### src/rtl/uart_rx_word_packer_pkg.sv
// Shared types and defaults for the UART receive word packer.
package uart_rx_word_packer_pkg;

  typedef enum logic [0:0] {
    StIdle,
    StCollect
  } pack_state_e;

  localparam int unsigned DefDataBits     = 8;
  localparam int unsigned DefWordBytes    = 4;
  localparam int unsigned DefTimeoutTicks = 2048;

endpackage

### src/rtl/uart_rx_timeout.sv
// Inter-byte timeout counter: counts enabled ticks, pulses expire on the final tick.
module uart_rx_timeout #(
  parameter int unsigned TIMEOUT_TICKS = 2048
) (
  input  logic clk,
  input  logic reset,
  input  logic clear,
  input  logic enable,
  output logic expire
);

  localparam int unsigned CntW = (TIMEOUT_TICKS > 0) ? $clog2(TIMEOUT_TICKS + 1) : 1;
  localparam logic [CntW-1:0] LastCnt = CntW'(TIMEOUT_TICKS - 1);

  logic [CntW-1:0] cnt_q, cnt_d;

  // A value of zero disables the timeout entirely.
  assign expire = (TIMEOUT_TICKS != 0) && enable && !clear && (cnt_q == LastCnt);

  always_comb begin
    cnt_d = cnt_q;
    if (clear || expire) begin
      cnt_d = '0;
    end else if (enable) begin
      cnt_d = cnt_q + 1'b1;
    end
  end

  always_ff @(posedge clk or posedge reset) begin
    if (reset) begin
      cnt_q <= '0;
    end else begin
      cnt_q <= cnt_d;
    end
  end

endmodule

### src/rtl/uart_rx_word_packer.sv
// Packs consecutive UART bytes into little-endian words behind a one-word valid/ready buffer.
module uart_rx_word_packer
  import uart_rx_word_packer_pkg::*;
#(
  parameter int unsigned DATA_BITS     = DefDataBits,
  parameter int unsigned WORD_BYTES    = DefWordBytes,
  parameter int unsigned TIMEOUT_TICKS = DefTimeoutTicks
) (
  input  logic                            clk,
  input  logic                            reset,
  input  logic                            s_tick,
  input  logic                            rx_done_tick,
  input  logic [DATA_BITS-1:0]            rx_data,
  input  logic                            flush,
  input  logic                            word_ready,
  output logic                            word_valid,
  output logic [WORD_BYTES*DATA_BITS-1:0] word_data,
  output logic                            overrun,
  output logic                            timeout_tick
);

  localparam int unsigned WW  = WORD_BYTES * DATA_BITS;
  localparam int unsigned CbW = $clog2(WORD_BYTES);
  localparam logic [CbW-1:0] LastByte = CbW'(WORD_BYTES - 1);

  pack_state_e    state_q, state_d;
  logic [CbW-1:0] byte_cnt_q, byte_cnt_d;
  logic [WW-1:0]  asm_q, asm_d;
  logic [WW-1:0]  shifted;
  logic           word_valid_q, word_valid_d;
  logic [WW-1:0]  word_data_q, word_data_d;
  logic           overrun_q, overrun_d;
  logic           timeout_tick_q, timeout_tick_d;
  logic           to_clear, to_enable, to_expire;

  // New byte enters at the top so the first byte ends up in the LSBs.
  assign shifted = {rx_data, asm_q[WW-1:DATA_BITS]};

  assign to_clear  = flush || rx_done_tick || (state_q == StIdle);
  assign to_enable = s_tick && (state_q == StCollect);

  uart_rx_timeout #(
    .TIMEOUT_TICKS(TIMEOUT_TICKS)
  ) u_timeout (
    .clk   (clk),
    .reset (reset),
    .clear (to_clear),
    .enable(to_enable),
    .expire(to_expire)
  );

  always_comb begin
    state_d        = state_q;
    byte_cnt_d     = byte_cnt_q;
    asm_d          = asm_q;
    word_valid_d   = word_valid_q;
    word_data_d    = word_data_q;
    overrun_d      = overrun_q;
    timeout_tick_d = 1'b0;

    if (flush) begin
      state_d      = StIdle;
      byte_cnt_d   = '0;
      asm_d        = '0;
      word_valid_d = 1'b0;
      overrun_d    = 1'b0;
    end else begin
      if (word_valid_q && word_ready) begin
        word_valid_d = 1'b0;
      end

      if (rx_done_tick) begin
        asm_d = shifted;
        if (byte_cnt_q == LastByte) begin
          state_d    = StIdle;
          byte_cnt_d = '0;
          if (!word_valid_q || word_ready) begin
            word_data_d  = shifted;
            word_valid_d = 1'b1;
          end else begin
            overrun_d = 1'b1;
          end
        end else begin
          state_d    = StCollect;
          byte_cnt_d = byte_cnt_q + 1'b1;
        end
      end else if (to_expire) begin
        state_d        = StIdle;
        byte_cnt_d     = '0;
        asm_d          = '0;
        timeout_tick_d = 1'b1;
      end
    end
  end

  always_ff @(posedge clk or posedge reset) begin
    if (reset) begin
      state_q        <= StIdle;
      byte_cnt_q     <= '0;
      asm_q          <= '0;
      word_valid_q   <= 1'b0;
      word_data_q    <= '0;
      overrun_q      <= 1'b0;
      timeout_tick_q <= 1'b0;
    end else begin
      state_q        <= state_d;
      byte_cnt_q     <= byte_cnt_d;
      asm_q          <= asm_d;
      word_valid_q   <= word_valid_d;
      word_data_q    <= word_data_d;
      overrun_q      <= overrun_d;
      timeout_tick_q <= timeout_tick_d;
    end
  end

  assign word_valid   = word_valid_q;
  assign word_data    = word_data_q;
  assign overrun      = overrun_q;
  assign timeout_tick = timeout_tick_q;

endmodule

### config.mk
export PLATFORM = ihp-sg13g2
export DESIGN_NAME = uart_rx_word_packer
export DESIGN_NICKNAME = d
export VERILOG_FILES = /design/src/rtl/uart_rx_word_packer_pkg.sv /design/src/rtl/uart_rx_timeout.sv /design/src/rtl/uart_rx_word_packer.sv
export SDC_FILE = /design/constraint.sdc
export NUM_CORES = 1
export LEC_CHECK = 0
export BUFFER_PORTS_ARGS = -buffer_cell sg13g2_buf_2
export CORE_MARGIN = 24
export CORE_UTILIZATION = 45
export CTS_CLUSTER_SIZE = 7
export DETAILED_ROUTE_END_ITERATION = 16
export GPL_TIMING_DRIVEN = 0
export MAX_ROUTING_LAYER = Metal4
export PLACE_DENSITY = 0.77
export RECOVER_POWER = 25
export SLEW_MARGIN = 10
export SYNTH_ARGS = -nofsm -noshare
export SYNTH_HDL_FRONTEND = slang
export SYNTH_SLANG_ARGS = --single-unit
### constraint.sdc
create_clock -name clk -period 4 [get_ports clk]
set_clock_uncertainty 0.2 [all_clocks]
set_input_delay 0.8 -clock clk [delete_from_list [all_inputs] [get_ports clk]]
set_output_delay 0.8 -clock clk [all_outputs]
set_load 0.005 [all_outputs]
[After elaboration in Yosys (flattened, before gate mapping)]
Index checks and enable logic that the tools add are counted.
Storage, ports and cells
  register bits after elaboration: 82
  bits in latches: 0
  RAM bits: 0
  ROM bits: 0
  input bits: 14
  output and inout bits: 35
  logic and storage cells: 56
  memories kept: 0
Operators by class
  $add $sub $neg: 2
  multiply operators: 0
  divide/modulo/power cells: 0
  $lt $le $gt $ge: 0
  equal/unequal tests: 3
  shift operators: 0
  multiplexer cells: 25
  bitwise gates (word level): 2
  reduce and logical (&&, ||, !) cells: 16
Operators by type and width (count)
  $mux W32: 3
  $mux W12: 2
  $mux W1: 16
  $add A12 B1 Y12 const B: 1
  $eq A12 B11 Y1 const B: 1
  $mux W2: 4
  $reduce_bool A2 Y1: 3
  $logic_and A1 B1 Y1: 4
  $logic_or A1 B1 Y1: 4
  $reduce_and A4 Y1: 1
  $reduce_and A3 Y1: 1
  $reduce_bool A3 Y1: 1
  $add A2 B1 Y2 const B: 1
  $eq A2 B2 Y1 const B: 1
  $logic_not A1 Y1: 2
  $ne A2 B2 Y1 const B: 1
  $not A1 Y1: 2

[Longest topological paths before layout]
Gate-level depths: netlist of run 1.
  word-level depth: 8
  gate-level depth with buffers: 6
  depth with buffers taken out: 4

[Cells and area by module]
Synthesis of run 1 repeated with hierarchy kept, for this count alone.
Second synthesis, totals
  cells, all modules: 235
  area, all modules: 5416.9 um^2
By module, submodules not included
  uart_rx_word_packer: times used 1, cells each 173, area each 4333.7 um^2, sequential area each 3037.3 um^2
  uart_rx_timeout: times used 1, cells each 62, area each 1083.2 um^2, sequential area each 587.9 um^2

[Worst setup path before layout of run 1]
Ideal clock, no wire load.
  path kind: input to register
  start point: input port rx_done_tick
  end point: register word_data_q[10], in the netlist word_data[10]
  setup time: 0.122 ns
  arrival: 1.610 ns
  data required time: 3.678 ns
  slack: 2.068 ns
  stages: 4
  path buffers: 1
  path through: nand3_1 -> nor3_1 -> buf_1 -> mux2_1
Between the ends
  cells in the longest elaborated chain, start to end: 1
Ends and longest elaborated chain
  start, declared: RTL line uart_rx_word_packer.sv:12  | input logic rx_done_tick,
  $reduce_and A4 Y1 (no line)
  end signal, assigned: RTL line uart_rx_word_packer.sv:110  | word_data_q <= word_data_d;
  end, declared: RTL line uart_rx_word_packer.sv:31  | logic [WW-1:0] word_data_q, word_data_d;
No other way between the ends.
A chain may end at the register's enable or synchronous reset.

[Final worst setup path of run 1]
  start point: input port rx_done_tick
  end point: register asm_q[31]
Between the ends
  cells in the longest elaborated chain, start to end: 6
  elaborated cells between the ends (all ways): 8
  those cells by class: mux: 2; reduce/logical: 6
Ends and longest elaborated chain
  $logic_or A1 B1 Y1 (2 in a row): RTL line uart_rx_word_packer.sv:39  | assign to_clear = flush || rx_done_tick || (state_q == StIdle);
  $logic_not A1 Y1: RTL line uart_rx_timeout.sv:18  | assign expire = (TIMEOUT_TICKS != 0) && enable && !clear && (cnt_q == LastCnt);
  $logic_and A1 B1 Y1 (2 in a row): RTL line uart_rx_timeout.sv:18
  $reduce_bool A3 Y1 (no line)
  end signal, assigned: RTL line uart_rx_word_packer.sv:108  | asm_q <= asm_d;
  end, declared: RTL line uart_rx_word_packer.sv:28  | logic [WW-1:0] asm_q, asm_d;
Several ways; a longest one is shown, not always the timed one.

==> impl_results.md, run 1 <==
- Distinct cells, synth: 27
- Setup TNS: 0 ns
- Sequential element share of the synthesized area: 63.7%
- Net Sw Frac: 14.9%
- Routed wire per std cell: 28.4 um
- #FFs+latches synth: 74
- Worst slew pin tran: 0.492 ns
- Largest net degree at the start of global routing: 17
- Hold-fix buffers, CTS: 0
- TritonCTS clock tree: built
- Finish-stage setup viols: 0
- Routed wire length: 10400 um
- Worst-path cell chain: buf_1, nor2_1, nand2_1, nor4_2, buf_8, buf_1, o21ai_1
- Crit path max fanout: 8
- Worst vdd ir: 3.40 mV
- Worst hold slack: 0.0860 ns
- Critical Path Start Type: input pin
- Diodes inserted: 0
- P&R area growth vs syn: 18.0%
- Crit Reg-Reg Endpoint: asm_q[31]$_DFFE_PP0P_
- Commonest cells after routing, fill and taps aside: dfrbpq_1, nand2_1, buf_2, o21ai_1, buf_1
- Tightest Hold Check Type: reg2reg
- Vias per cell: 6.21
- Commonest non-fill, non-tap cell in the layout: dfrbpq_1
- Relative slew slack: 80.4%
- Share of cells above drive strength 1: 19.3%
- Fmax: 474 MHz
- Pint: 1380 uW
- Worst-Skew Late Latency: 0.33 ns
- Status: complete, but fails checks
- Clock Tree Root: buf_4
- Worst r2r src: u_timeout.cnt_q[0]$_DFFE_PP0P_
- Initial Util: 46.2%
- P_sw: 242 uW
- WP data required: 4.00 ns
- Clock transition at path regs: 0.03 ns
- Avg Synthesized Cell Area: 20.8 um2
- Cell taking the most area after synthesis: dfrbpq_1
- I/O pin cnt: 49
- Synth Cell Area: 5690 um2
- WP data arrival: 2.11 ns
- Critical path endpoint category: register
- Antenna viol nets, final: 0
- Core area: 12300 um2
- # rows: 29
- H-Tree Level Count: 4
- Clk pwr share: 30.9%
- Reg2reg path depth: 7
- Crit-path most repeated cell: buf_1
- Vias: 2278
- Unrepaired setup endpoints after global routing: no
- Remaining Overflow, GRT: 0
- Worst Setup SP: rx_done_tick
- First-pass GRT wire length: 16700 um
- First-pass DRT Iterations: 4
- Crit-path slowest cell: nor4_2
- I/O Buffers: 48
- DR WL Metal4: 186 um
- Area contributors post-synth: dfrbpq_1, mux2_1, nand2_1
- Antenna violations before repair: 0
- Nets: 377
- Post_cts resized: 0
- Min Tclk post-route: 2.11 ns
- Die Ht: 160 um
- Hold Path Sink: timeout_tick$_DFF_PP0_
- Hold Crit Start: u_timeout.cnt_q[11]$_DFFE_PP0P_
- Width of the die: 160 um
- Final slew viol count: 0
- Flop pwr share: 65.1%
- Post-DP HPWL: 8060 um
- Synth warn: 1
- CP Buf/Inv Count: 3
- Die area: 25700 um2
- Vias in the first global route: 2441
- WL Metal2: 5790 um
- CTS max path bufs: 2
- Number of DRC markers in iteration 0: 91
- Setup Fix Bufs, Post-CTS: 0
- Crit path max-delay family: simple AND/OR/NAND/NOR gates
- PwrDens: 241 nW/um2
- Post-route clock period utilization: 52.8%
- Fin. Hold Viols: 0
- DRC viols: 0
- Crit path depth: 7
- Metal3 WL post-DR: 4440 um
- GRT Overall Usage: 7.96%
- Max-Cap Viols: 0
- TritonCTS Buffers: 17
- Inserted tap cell count: 0
- Crit-path max cell delay: 0.47 ns
- CP Class: in2reg
- Worst reg-to-reg setup slack: 2.02 ns
- Top-area cell type share of the netlist area: 63.7%
- Max-fanout violation count: 1
- Leak: 0.386 uW
- Violated checks: fanout limit
- Clk sinks: 74
- Cells after Synth: 273
- Combinational share of power: 4.1%
- Gpl congestion: 0.629
- Post-synthesis net count: 287
- Hold Crit Depth: 1
==> kinds of logic after synthesis <==
group	Yosys count	synth area share, %
buf+inv	18	2.84
simple gates	98	14.5
xor+xnor	5	1.28
compound gates	46	7.46
mux	32	10.2
flops	74	63.7
==> flip-flops by register name, indices dropped and copies added (netlist names) <==
name	count
word_data	32
timeout_tick	1
byte_cnt_q	2
asm_q	24
u_timeout.cnt_q	12
state_q	1
overrun	1
word_valid	1
==> synthesized netlist by cell type <==
| cell type | count |
|---|---|
| nand3_1 | 3 |
| xor2_1 | 1 |
| or3_2 | 2 |
| nor2_1 | 10 |
| nand2b_1 | 4 |
| or2_1 | 3 |
| buf_4 | 1 |
| nor4_2 | 1 |
| mux2_1 | 32 |
| buf_1 | 10 |
| or2_2 | 1 |
| or3_1 | 2 |
| a21o_1 | 2 |
| nand3b_1 | 1 |
| dfrbpq_1 | 74 |
| or4_1 | 2 |
| nor2b_1 | 4 |
| a21oi_1 | 9 |
| and2_1 | 1 |
| inv_1 | 5 |
| nand2_1 | 56 |
| o21ai_1 | 35 |
| nand4_1 | 3 |
| xnor2_1 | 4 |
| buf_8 | 2 |
| nor3_1 | 3 |
| nor4_1 | 2 |
==> routing by layer <==
metal / up-vias / share of wire, % / track usage [%]
Metal4: 0 / 1.8 / 0
Metal5: - / 0 / -
Metal2: 1064 / 56 / 14.8
Metal1: 1182 / - / -
Metal3: 32 / 43 / 8.86
==> power groups by stage <==
| stage | registers, uW | logic [uW] | clock network, uW |
|---|---|---|---|
| 6_report | 1050 | 66.4 | 500 |
| 5_1_grt | 1060 | 73.9 | 541 |
| 4_1_cts | 1050 | 68.4 | 507 |
| 3_5_place_dp | 1060 | 67.9 | 0 |
| 3_3_place_gp | 1070 | 61.4 | 0 |
| 2_1_floorplan | 1060 | 31.1 | 0 |
==> worst register-to-register path, delay by kind of cell, from the launching register on <==
family / cells / stage delay, ns
buf+inv: 3 / 0.47
simple gates: 3 / 0.85
flops: 1 / 0.22
compound gates: 1 / 0.11
==> area by class of cell <==
cell class,instances,area [um2]
flip-flops and latches,74,3630
clock inverters,6,32.7
multi-input cells,181,1900
plain buffers,13,134
inverters,5,27.2
fillers,677,5600
repair buffers,71,601
clock buffers,17,392
==> through the flow <==
stage | setup WS, ns | cell area [um2] | power [uW] | std cells | utilization [%]
global placement | 1.03 | 6130 | 1130 | 321 | 49.7
CTS | 1.90 | 6720 | 1630 | 367 | 54.6
global route | 1.80 | 6720 | 1670 | 367 | 54.5
detailed placement | 1.56 | 6290 | 1130 | 344 | 51.1
finish | 1.89 | 6720 | 1620 | 367 | 54.5
floorplan | 1.50 | 5690 | 1090 | 273 | -
==> worst max path at each step <==
stage / slack (ns) / endpoint
after floorplan: 1.50 / asm_q[10]$_DFFE_PP0P_
after global placement: 1.03 / word_data[3]$_DFFE_PP0P_
after CTS: 1.90 / asm_q[30]$_DFFE_PP0P_
after global routing: 1.80 / asm_q[30]$_DFFE_PP0P_
after detailed placement: 1.56 / asm_q[30]$_DFFE_PP0P_
final: 1.89 / asm_q[31]$_DFFE_PP0P_
(Power assumes the default switching activity.)
==> run 2, diff against run 1 <==
Settings changed: PLACE_DENSITY 0.77 to 0.8.
Clock period 4 ns to 1.8 ns, I/O delays scaled along.
==> impl_results.md, run 2 (same netlist as run 1, synthesis figures left out) <==
- Share of cells above drive strength 1: 20.8% (+1.4 points)
- Core area: 12300 um2 (unchanged)
- Finish-stage setup viols: 0 (unchanged)
- # rows: 29 (unchanged)
- Max-fanout violation count: 1 (unchanged)
- Largest net degree at the start of global routing: 17 (unchanged)
- First-pass GRT wire length: 16700 um (-0.31%)
- Width of the die: 160 um (unchanged)
- Crit path max fanout: 8 (unchanged)
- Largest register FFs: 32 (unchanged)
- Worst slew pin tran: 0.265 ns (-0.226 ns)
- DRC viols: 0 (unchanged)
- CTS max path bufs: 2 (unchanged)
- Post-route clock period utilization: 96.7%
- Crit-path slowest cell: dlygate4sd3_1
- Clk sinks: 74 (unchanged)
- Worst-path cell chain: dlygate4sd3_1, buf_2, nor2_1, nand2_2, nor4_2, buf_2, buf_8, buf_1, o21ai_1
- Fin. Hold Viols: 0 (unchanged)
- Placed insts: 346 (+0.58%)
- Post-layout util: 56.1% (+1.5 points)
- I/O pin cnt: 49 (unchanged)
- P_sw: 536 uW (+120%)
- Post-DP HPWL: 8130 um (+0.90%)
- Net Sw Frac: 14.9% (-0.063 points)
- WP data arrival: 1.75 ns (-0.36 ns)
- Reg2reg path depth: 8 (+1)
- Tightest Hold Check Type: in2reg
- Vias in the first global route: 2394 (-1.9%)
- Vias: 2267 (-0.48%)
- PwrDens: 523 nW/um2 (+120%)
- Leak: 0.383 uW (-0.71%)
- Inserted tap cell count: 0 (unchanged)
- Vias per cell: 5.97 (-3.9%)
- Hold Path Sink: asm_q[31]$_DFFE_PP0P_
- WP data required: 1.81 ns (-2.19 ns)
- Flop pwr share: 64.8% (-0.3 points)
- Crit Reg-Reg Endpoint: asm_q[14]$_DFFE_PP0P_
- Crit-path max cell delay: 0.36 ns (-0.11 ns)
- Hold Crit Depth: 3 (+2)
- TritonCTS Buffers: 17 (unchanged)
- Worst-Skew Late Latency: 0.33 ns (about the same)
- P&R area growth vs syn: 21.3%
- Number of DRC markers in iteration 0: 159 (+75%)
- WL Metal2: 5820 um (+0.50%)
- Clock Tree Root: buf_4
- Crit-path most repeated cell: buf_2
- Antenna viol nets, final: 0 (unchanged)
- Worst reg-to-reg setup slack: 0.12 ns (-1.90 ns)
- Hold Crit Start: rx_data[7]
- Max-Cap Viols: 0 (unchanged)
- Antenna violations before repair: 0 (unchanged)
- Initial Util: 46.2% (unchanged)
- TritonCTS clock tree: built
- Worst vdd ir: 9.12 mV (+170%)
- Nets: 390 (+3.4%)
- Min Tclk post-route: 1.74 ns
- Post-DP Area: 6310 um2 (+0.26%)
- Relative slew slack: 89.4% (+9.0 points)
- Die Ht: 160 um (unchanged)
- Routed wire length: 10600 um (+1.3%)
- Die area: 25700 um2 (unchanged)
- Combinational share of power: 4.5% (+0.4 points)
- Fmax: 575 MHz
- Commonest non-fill, non-tap cell in the layout: dfrbpq_1
- H-Tree Level Count: 4 (unchanged)
- Routed wire per std cell: 27.8 um (-2.1%)
- Diodes inserted: 0 (unchanged)
- Worst r2r src: u_timeout.cnt_q[0]$_DFFE_PP0P_
- Final Non-Filler Cells: 380 (+3.5%)
- First-pass DRT Iterations: 4 (unchanged)
- Remaining Overflow, GRT: 0 (unchanged)
- GRT Overall Usage: 8.10% (+0.14 points)
- CP Class: in2reg
- Status: complete, but fails checks
- Pint: 3070 uW (+120%)
- Critical Path Start Type: input pin
- Metal3 WL post-DR: 4530 um (+2.2%)
- I/O Buffers: 48 (unchanged)
- Unrepaired setup endpoints after global routing: no
- Final worst setup slack: 0.0602 ns (-1.83 ns)
- Clk pwr share: 30.7% (-0.2 points)
- Critical path endpoint category: register
- Commonest cells after routing, fill and taps aside: dfrbpq_1, nand2_1, buf_2, o21ai_1, buf_1
- Worst hold slack: 0.0227 ns (-0.0633 ns)
- Design Area, Final: 6900 um2 (+2.8%)
- Post-placement setup slack: -0.206 ns (-1.77 ns)
- Clock transition at path regs: 0.03 ns (about the same)
- DR WL Metal4: 197 um (+5.9%)
- Final slew viol count: 0 (unchanged)
- Gpl congestion: 0.633 (+0.65%)
- Violated checks: fanout limit
## run 2: routing by layer
| layer | track usage (%) | part of all wire [%] | vias to the layer above |
|---|---|---|---|
| Metal5 | - | 0 | - |
| Metal4 | 0 | 1.9 | 0 |
| Metal3 | 8.88 | 43 | 44 |
| Metal2 | 15.2 | 55 | 1018 |
| Metal1 | - | - | 1205 |
## run 2: area by class of cell
cell class	instances	area (um2)
Sequential cell	74	3630
Buffer	13	134
Fill cell	645	5410
Multi-Input combinational cell	181	1910
Inverter	5	27.2
Timing Repair Buffer	84	778
Clock buffer	17	392
Clock inverter	6	32.7
## run 2: timing repair
action	in CTS	in global routing
hold endpoints to repair	8	1
setup endpoints to repair	18	19
gates resized for setup	1	5
hold buffers	7	1
pin swaps	1	0
setup buffers	3	0
## run 2: worst max-delay path by stage
stage	start	end	slack, ns	depth (start not counted)
2_1_floorplan	rx_done_tick	word_data[10]$_DFFE_PP0P_	0.31	4
3_3_place_gp	rx_done_tick	word_data[20]$_DFFE_PP0P_	-0.06	5
3_5_place_dp	rx_done_tick	word_data[22]$_DFFE_PP0P_	-0.21	6
4_1_cts	flush	asm_q[14]$_DFFE_PP0P_	0.02	9
5_1_grt	flush	asm_q[16]$_DFFE_PP0P_	0.006	9
6_report	flush	asm_q[14]$_DFFE_PP0P_	0.06	9
## run 2: critical path: cells and delay by family
kind	cells	cell delay [ns]
buffers and inverters	5	0.88
and+or+nand+nor	3	0.39
AOI/OAI and AO/OA	1	0.12
## run 2: per-stage QoR
step	setup TNS, ns	total power (uW)
after global routing	0	3720
final	0	3610
after floorplan	0	2430
after global placement	-1.05	2500
after detailed placement	-7.16	2520
after CTS	0	3640
## run 2: power groups by stage
stage               Clock, uW  Sequential, uW  Combinational, uW
CTS                      1130            2340                164
global route             1200            2350                180
floorplan                   0            2360               69.2
finish                   1110            2340                162
global placement            0            2360                136
detailed placement          0            2360                153
==> run 3, diff against run 2 <==
Settings changed: ABC_AREA set to 1.
==> impl_results.md, run 3 <==
- Status: complete, but fails checks
- Violated checks: fanout limit
- Final slew viol count: 0 (unchanged)
- Number of DRC markers in iteration 0: 87 (-45%)
- CP Class: reg2reg
- #FFs+latches synth: 74 (unchanged)
- Top-area cell type share of the netlist area: 63.7% (about the same)
- Clock transition at path regs: 0.03 ns (about the same)
- TritonCTS Buffers: 17 (unchanged)
- Cells after Synth: 270 (-1.1%)
- WP data arrival: 1.68 ns (-0.07 ns)
- Gpl congestion: 0.604 (-4.6%)
- Synth warn: 1 (unchanged)
- Clock Tree Root: buf_4
- Worst reg-to-reg setup slack: 0.14 ns (+0.02 ns)
- Commonest non-fill, non-tap cell in the layout: dfrbpq_1
- Leak: 0.386 uW (+0.76%)
- Setup Fix Bufs, Post-CTS: 0 (-3)
- Routed wire per std cell: 25.8 um (-7.2%)
- Crit Reg-Reg Endpoint: asm_q[26]$_DFFE_PP0P_
- Initial Util: 46.2% (about the same)
- Worst-path cell chain: nand2_1, nor2_1, nand2_1, nor2b_1, nand2b_2, buf_8, buf_2, buf_16, buf_1, nand3_1, nand2_1
- Unrepaired setup endpoints after global routing: no
- I/O pin cnt: 49 (unchanged)
- Core area: 12300 um2 (unchanged)
- Worst-Skew Late Latency: 0.33 ns (about the same)
- Remaining Overflow, GRT: 0 (unchanged)
- P&R area growth vs syn: 20.8%
- Antenna viol nets, final: 0 (unchanged)
- Hold Crit Start: flush
- Avg Synthesized Cell Area: 21.1 um2 (+1.2%)
- Tightest Hold Check Type: in2reg
- Largest net degree at the start of global routing: 17 (unchanged)
- Crit path max fanout: 8 (unchanged)
- Combinational share of power: 7.0% (+2.5 points)
- Reg2reg path depth: 11 (+3)
- Commonest cells after routing, fill and taps aside: dfrbpq_1, nand2_1, buf_2, mux2_1, buf_1
- WP data required: 1.81 ns (about the same)
- Die area: 25800 um2 (about the same)
- Worst r2r src: u_timeout.cnt_q[1]$_DFFE_PP0P_
- Placed insts: 343 (-0.87%)
- Width of the die: 160 um (about the same)
- Critical path endpoint category: register
- Final Non-Filler Cells: 375 (-1.3%)
- GRT Overall Usage: 7.57% (-0.53 points)
- Crit-path max cell delay: 0.20 ns (-0.16 ns)
- Routed wire length: 9660 um (-8.4%)
- First-pass DRT Iterations: 4 (unchanged)
- Clk pwr share: 28.6% (-2.1 points)
- PwrDens: 560 nW/um2 (+7.1%)
- Crit-path slowest cell: dfrbpq_1
- Diodes inserted: 0 (unchanged)
- First-pass GRT wire length: 15600 um (-6.3%)
- # rows: 29 (unchanged)
- I/O Buffers: 48 (unchanged)
- Crit-path most repeated cell: nand2_1
- Post-DP HPWL: 7390 um (-9.1%)
- Worst Setup SP: u_timeout.cnt_q[1]$_DFFE_PP0P_
- Fin. Hold Viols: 0 (unchanged)
- Worst hold slack: 0.0644 ns (+0.0417 ns)
- CTS max path bufs: 2 (unchanged)
- Crit path to: asm_q[26]$_DFFE_PP0P_
- Inserted tap cell count: 0 (unchanged)
- Clk sinks: 74 (unchanged)
- Largest register FFs: 32 (unchanged)
- Fmax: 602 MHz (+4.8%)
- Net Sw Frac: 15.4% (+0.57 points)
- Leading cell type by number of instances after synthesis: dfrbpq_1
- Post-route clock period utilization: 92.3% (-4.4 points)
- Max-fanout violation count: 1 (unchanged)
- Pint: 3260 uW (+6.0%)
- DRC viols: 0 (unchanged)
- Worst slew pin tran: 0.242 ns (-0.0236 ns)
- Sequential element share of the synthesized area: 63.7% (about the same)
- Synth Cell Area: 5690 um2 (about the same)
- Relative slew slack: 90.4% (+0.94 points)
- Max-Cap Viols: 0 (unchanged)
- Share of cells above drive strength 1: 21.3% (+0.54 points)
- Critical Path Start Type: register
- H-Tree Level Count: 4 (unchanged)
- P_sw: 595 uW (+11%)
- Cell taking the most area after synthesis: dfrbpq_1
- Finish-stage setup viols: 0 (unchanged)
- Nets: 385 (-1.3%)
- Die Ht: 160 um (about the same)
- Worst vdd ir: 4.38 mV (-52%)
- Flop pwr share: 64.4% (-0.4 points)
- Vias in the first global route: 2393 (-0.042%)
- Vias: 2158 (-4.8%)
- Area contributors post-synth: dfrbpq_1, mux2_1, nand2_1
- Antenna violations before repair: 0 (unchanged)
- Min Tclk post-route: 1.66 ns (-0.0790 ns)
- Vias per cell: 5.75 (-3.5%)
- Post-synthesis net count: 284 (-1.0%)
- TritonCTS clock tree: built
- Distinct cells, synth: 23 (-15%)
- Top FF cell, synth: dfrbpq_1
- Post-synth top cells: dfrbpq_1, nand2_1, mux2_1, nand3_1, nor2_1
## run 3: cell count changes in the layout (fill, tap and decap cells not counted), moves of 5 or more
cell	before	now
buf_1	33	28
nor2b_1	4	9
buf_2	53	48
o21ai_1	35	4
nand3_1	3	27
nand2_1	55	67
## run 3: stage by stage
step                util (%)  power [uW]  setup slack [ns]  TNS [ns]  instance area (um2)
floorplan                  -        2620             0.389         0                 5700
global placement        49.8        2750            0.0882         0                 6130
detailed placement      51.3        2770            -0.274     -8.18                 6310
CTS                     55.8        3880            0.0414         0                 6870
global route            55.9        4000            0.0227         0                 6880
finish                  55.9        3850             0.139         0                 6880
## run 3: cell type report
| class | instances | area [um2] |
|---|---|---|
| Fill cell | 648 | 5430 |
| Sequential cell | 74 | 3630 |
| Multi-Input combinational cell | 177 | 1790 |
| Timing Repair Buffer | 82 | 764 |
| Clock buffer | 17 | 392 |
| Buffer | 12 | 241 |
| Inverter | 7 | 38.1 |
| Clock inverter | 6 | 32.7 |
## run 3: what timing repair did
item                                   CTS  global route
hold buffers                             8             1
setup endpoints to repair                0            16
resized for setup                        0             1
endpoints found under the hold margin    8             1
## run 3: kinds of logic (layout without fill, tap and decap cells)
logic type | after synthesis | count (layout) | share of synthesized area, %
buf+inv | 19 | 124 | 4.94
mux | 32 | 32 | 10.2
xor+xnor | 3 | 3 | 0.765
flops | 74 | 74 | 63.7
simple gates | 133 | 133 | 19.0
compound gates | 9 | 9 | 1.43
## run 3: power groups by stage
stage,combinational (uW),sequential [uW],clock [uW]
final,271,2480,1100
after global placement,246,2500,0
after floorplan,129,2500,0
after CTS,277,2480,1120
after detailed placement,266,2500,0
after global routing,303,2490,1200
## run 3: how the worst min path moves through the flow
stage	to	slack [ns]	cells after the start
2_1_floorplan	u_timeout.cnt_q[11]$_DFFE_PP0P_	0.06	1
3_3_place_gp	u_timeout.cnt_q[11]$_DFFE_PP0P_	0.07	1
3_5_place_dp	u_timeout.cnt_q[11]$_DFFE_PP0P_	0.07	1
4_1_cts	asm_q[24]$_DFFE_PP0P_	0.004	3
5_1_grt	word_valid$_DFF_PP0_	0.05	3
6_report	overrun$_DFFE_PP0P_	0.06	3
## run 3: per-layer routing
| layer | up-vias | track usage (%) | wire [um] |
|---|---|---|---|
| Metal3 | 23 | 8.66 | 4260 |
| Metal4 | 0 | 0 | 118 |
| Metal1 | 1158 | - | - |
| Metal2 | 977 | 13.7 | 5290 |
| Metal5 | - | - | 0 |
## run 3: critical path, delay by kind of cell, from the launching register on
| family | cells | cell delay [ns] |
|---|---|---|
| simple gates | 7 | 0.66 |
| buf+inv | 4 | 0.49 |
| flops | 1 | 0.20 |
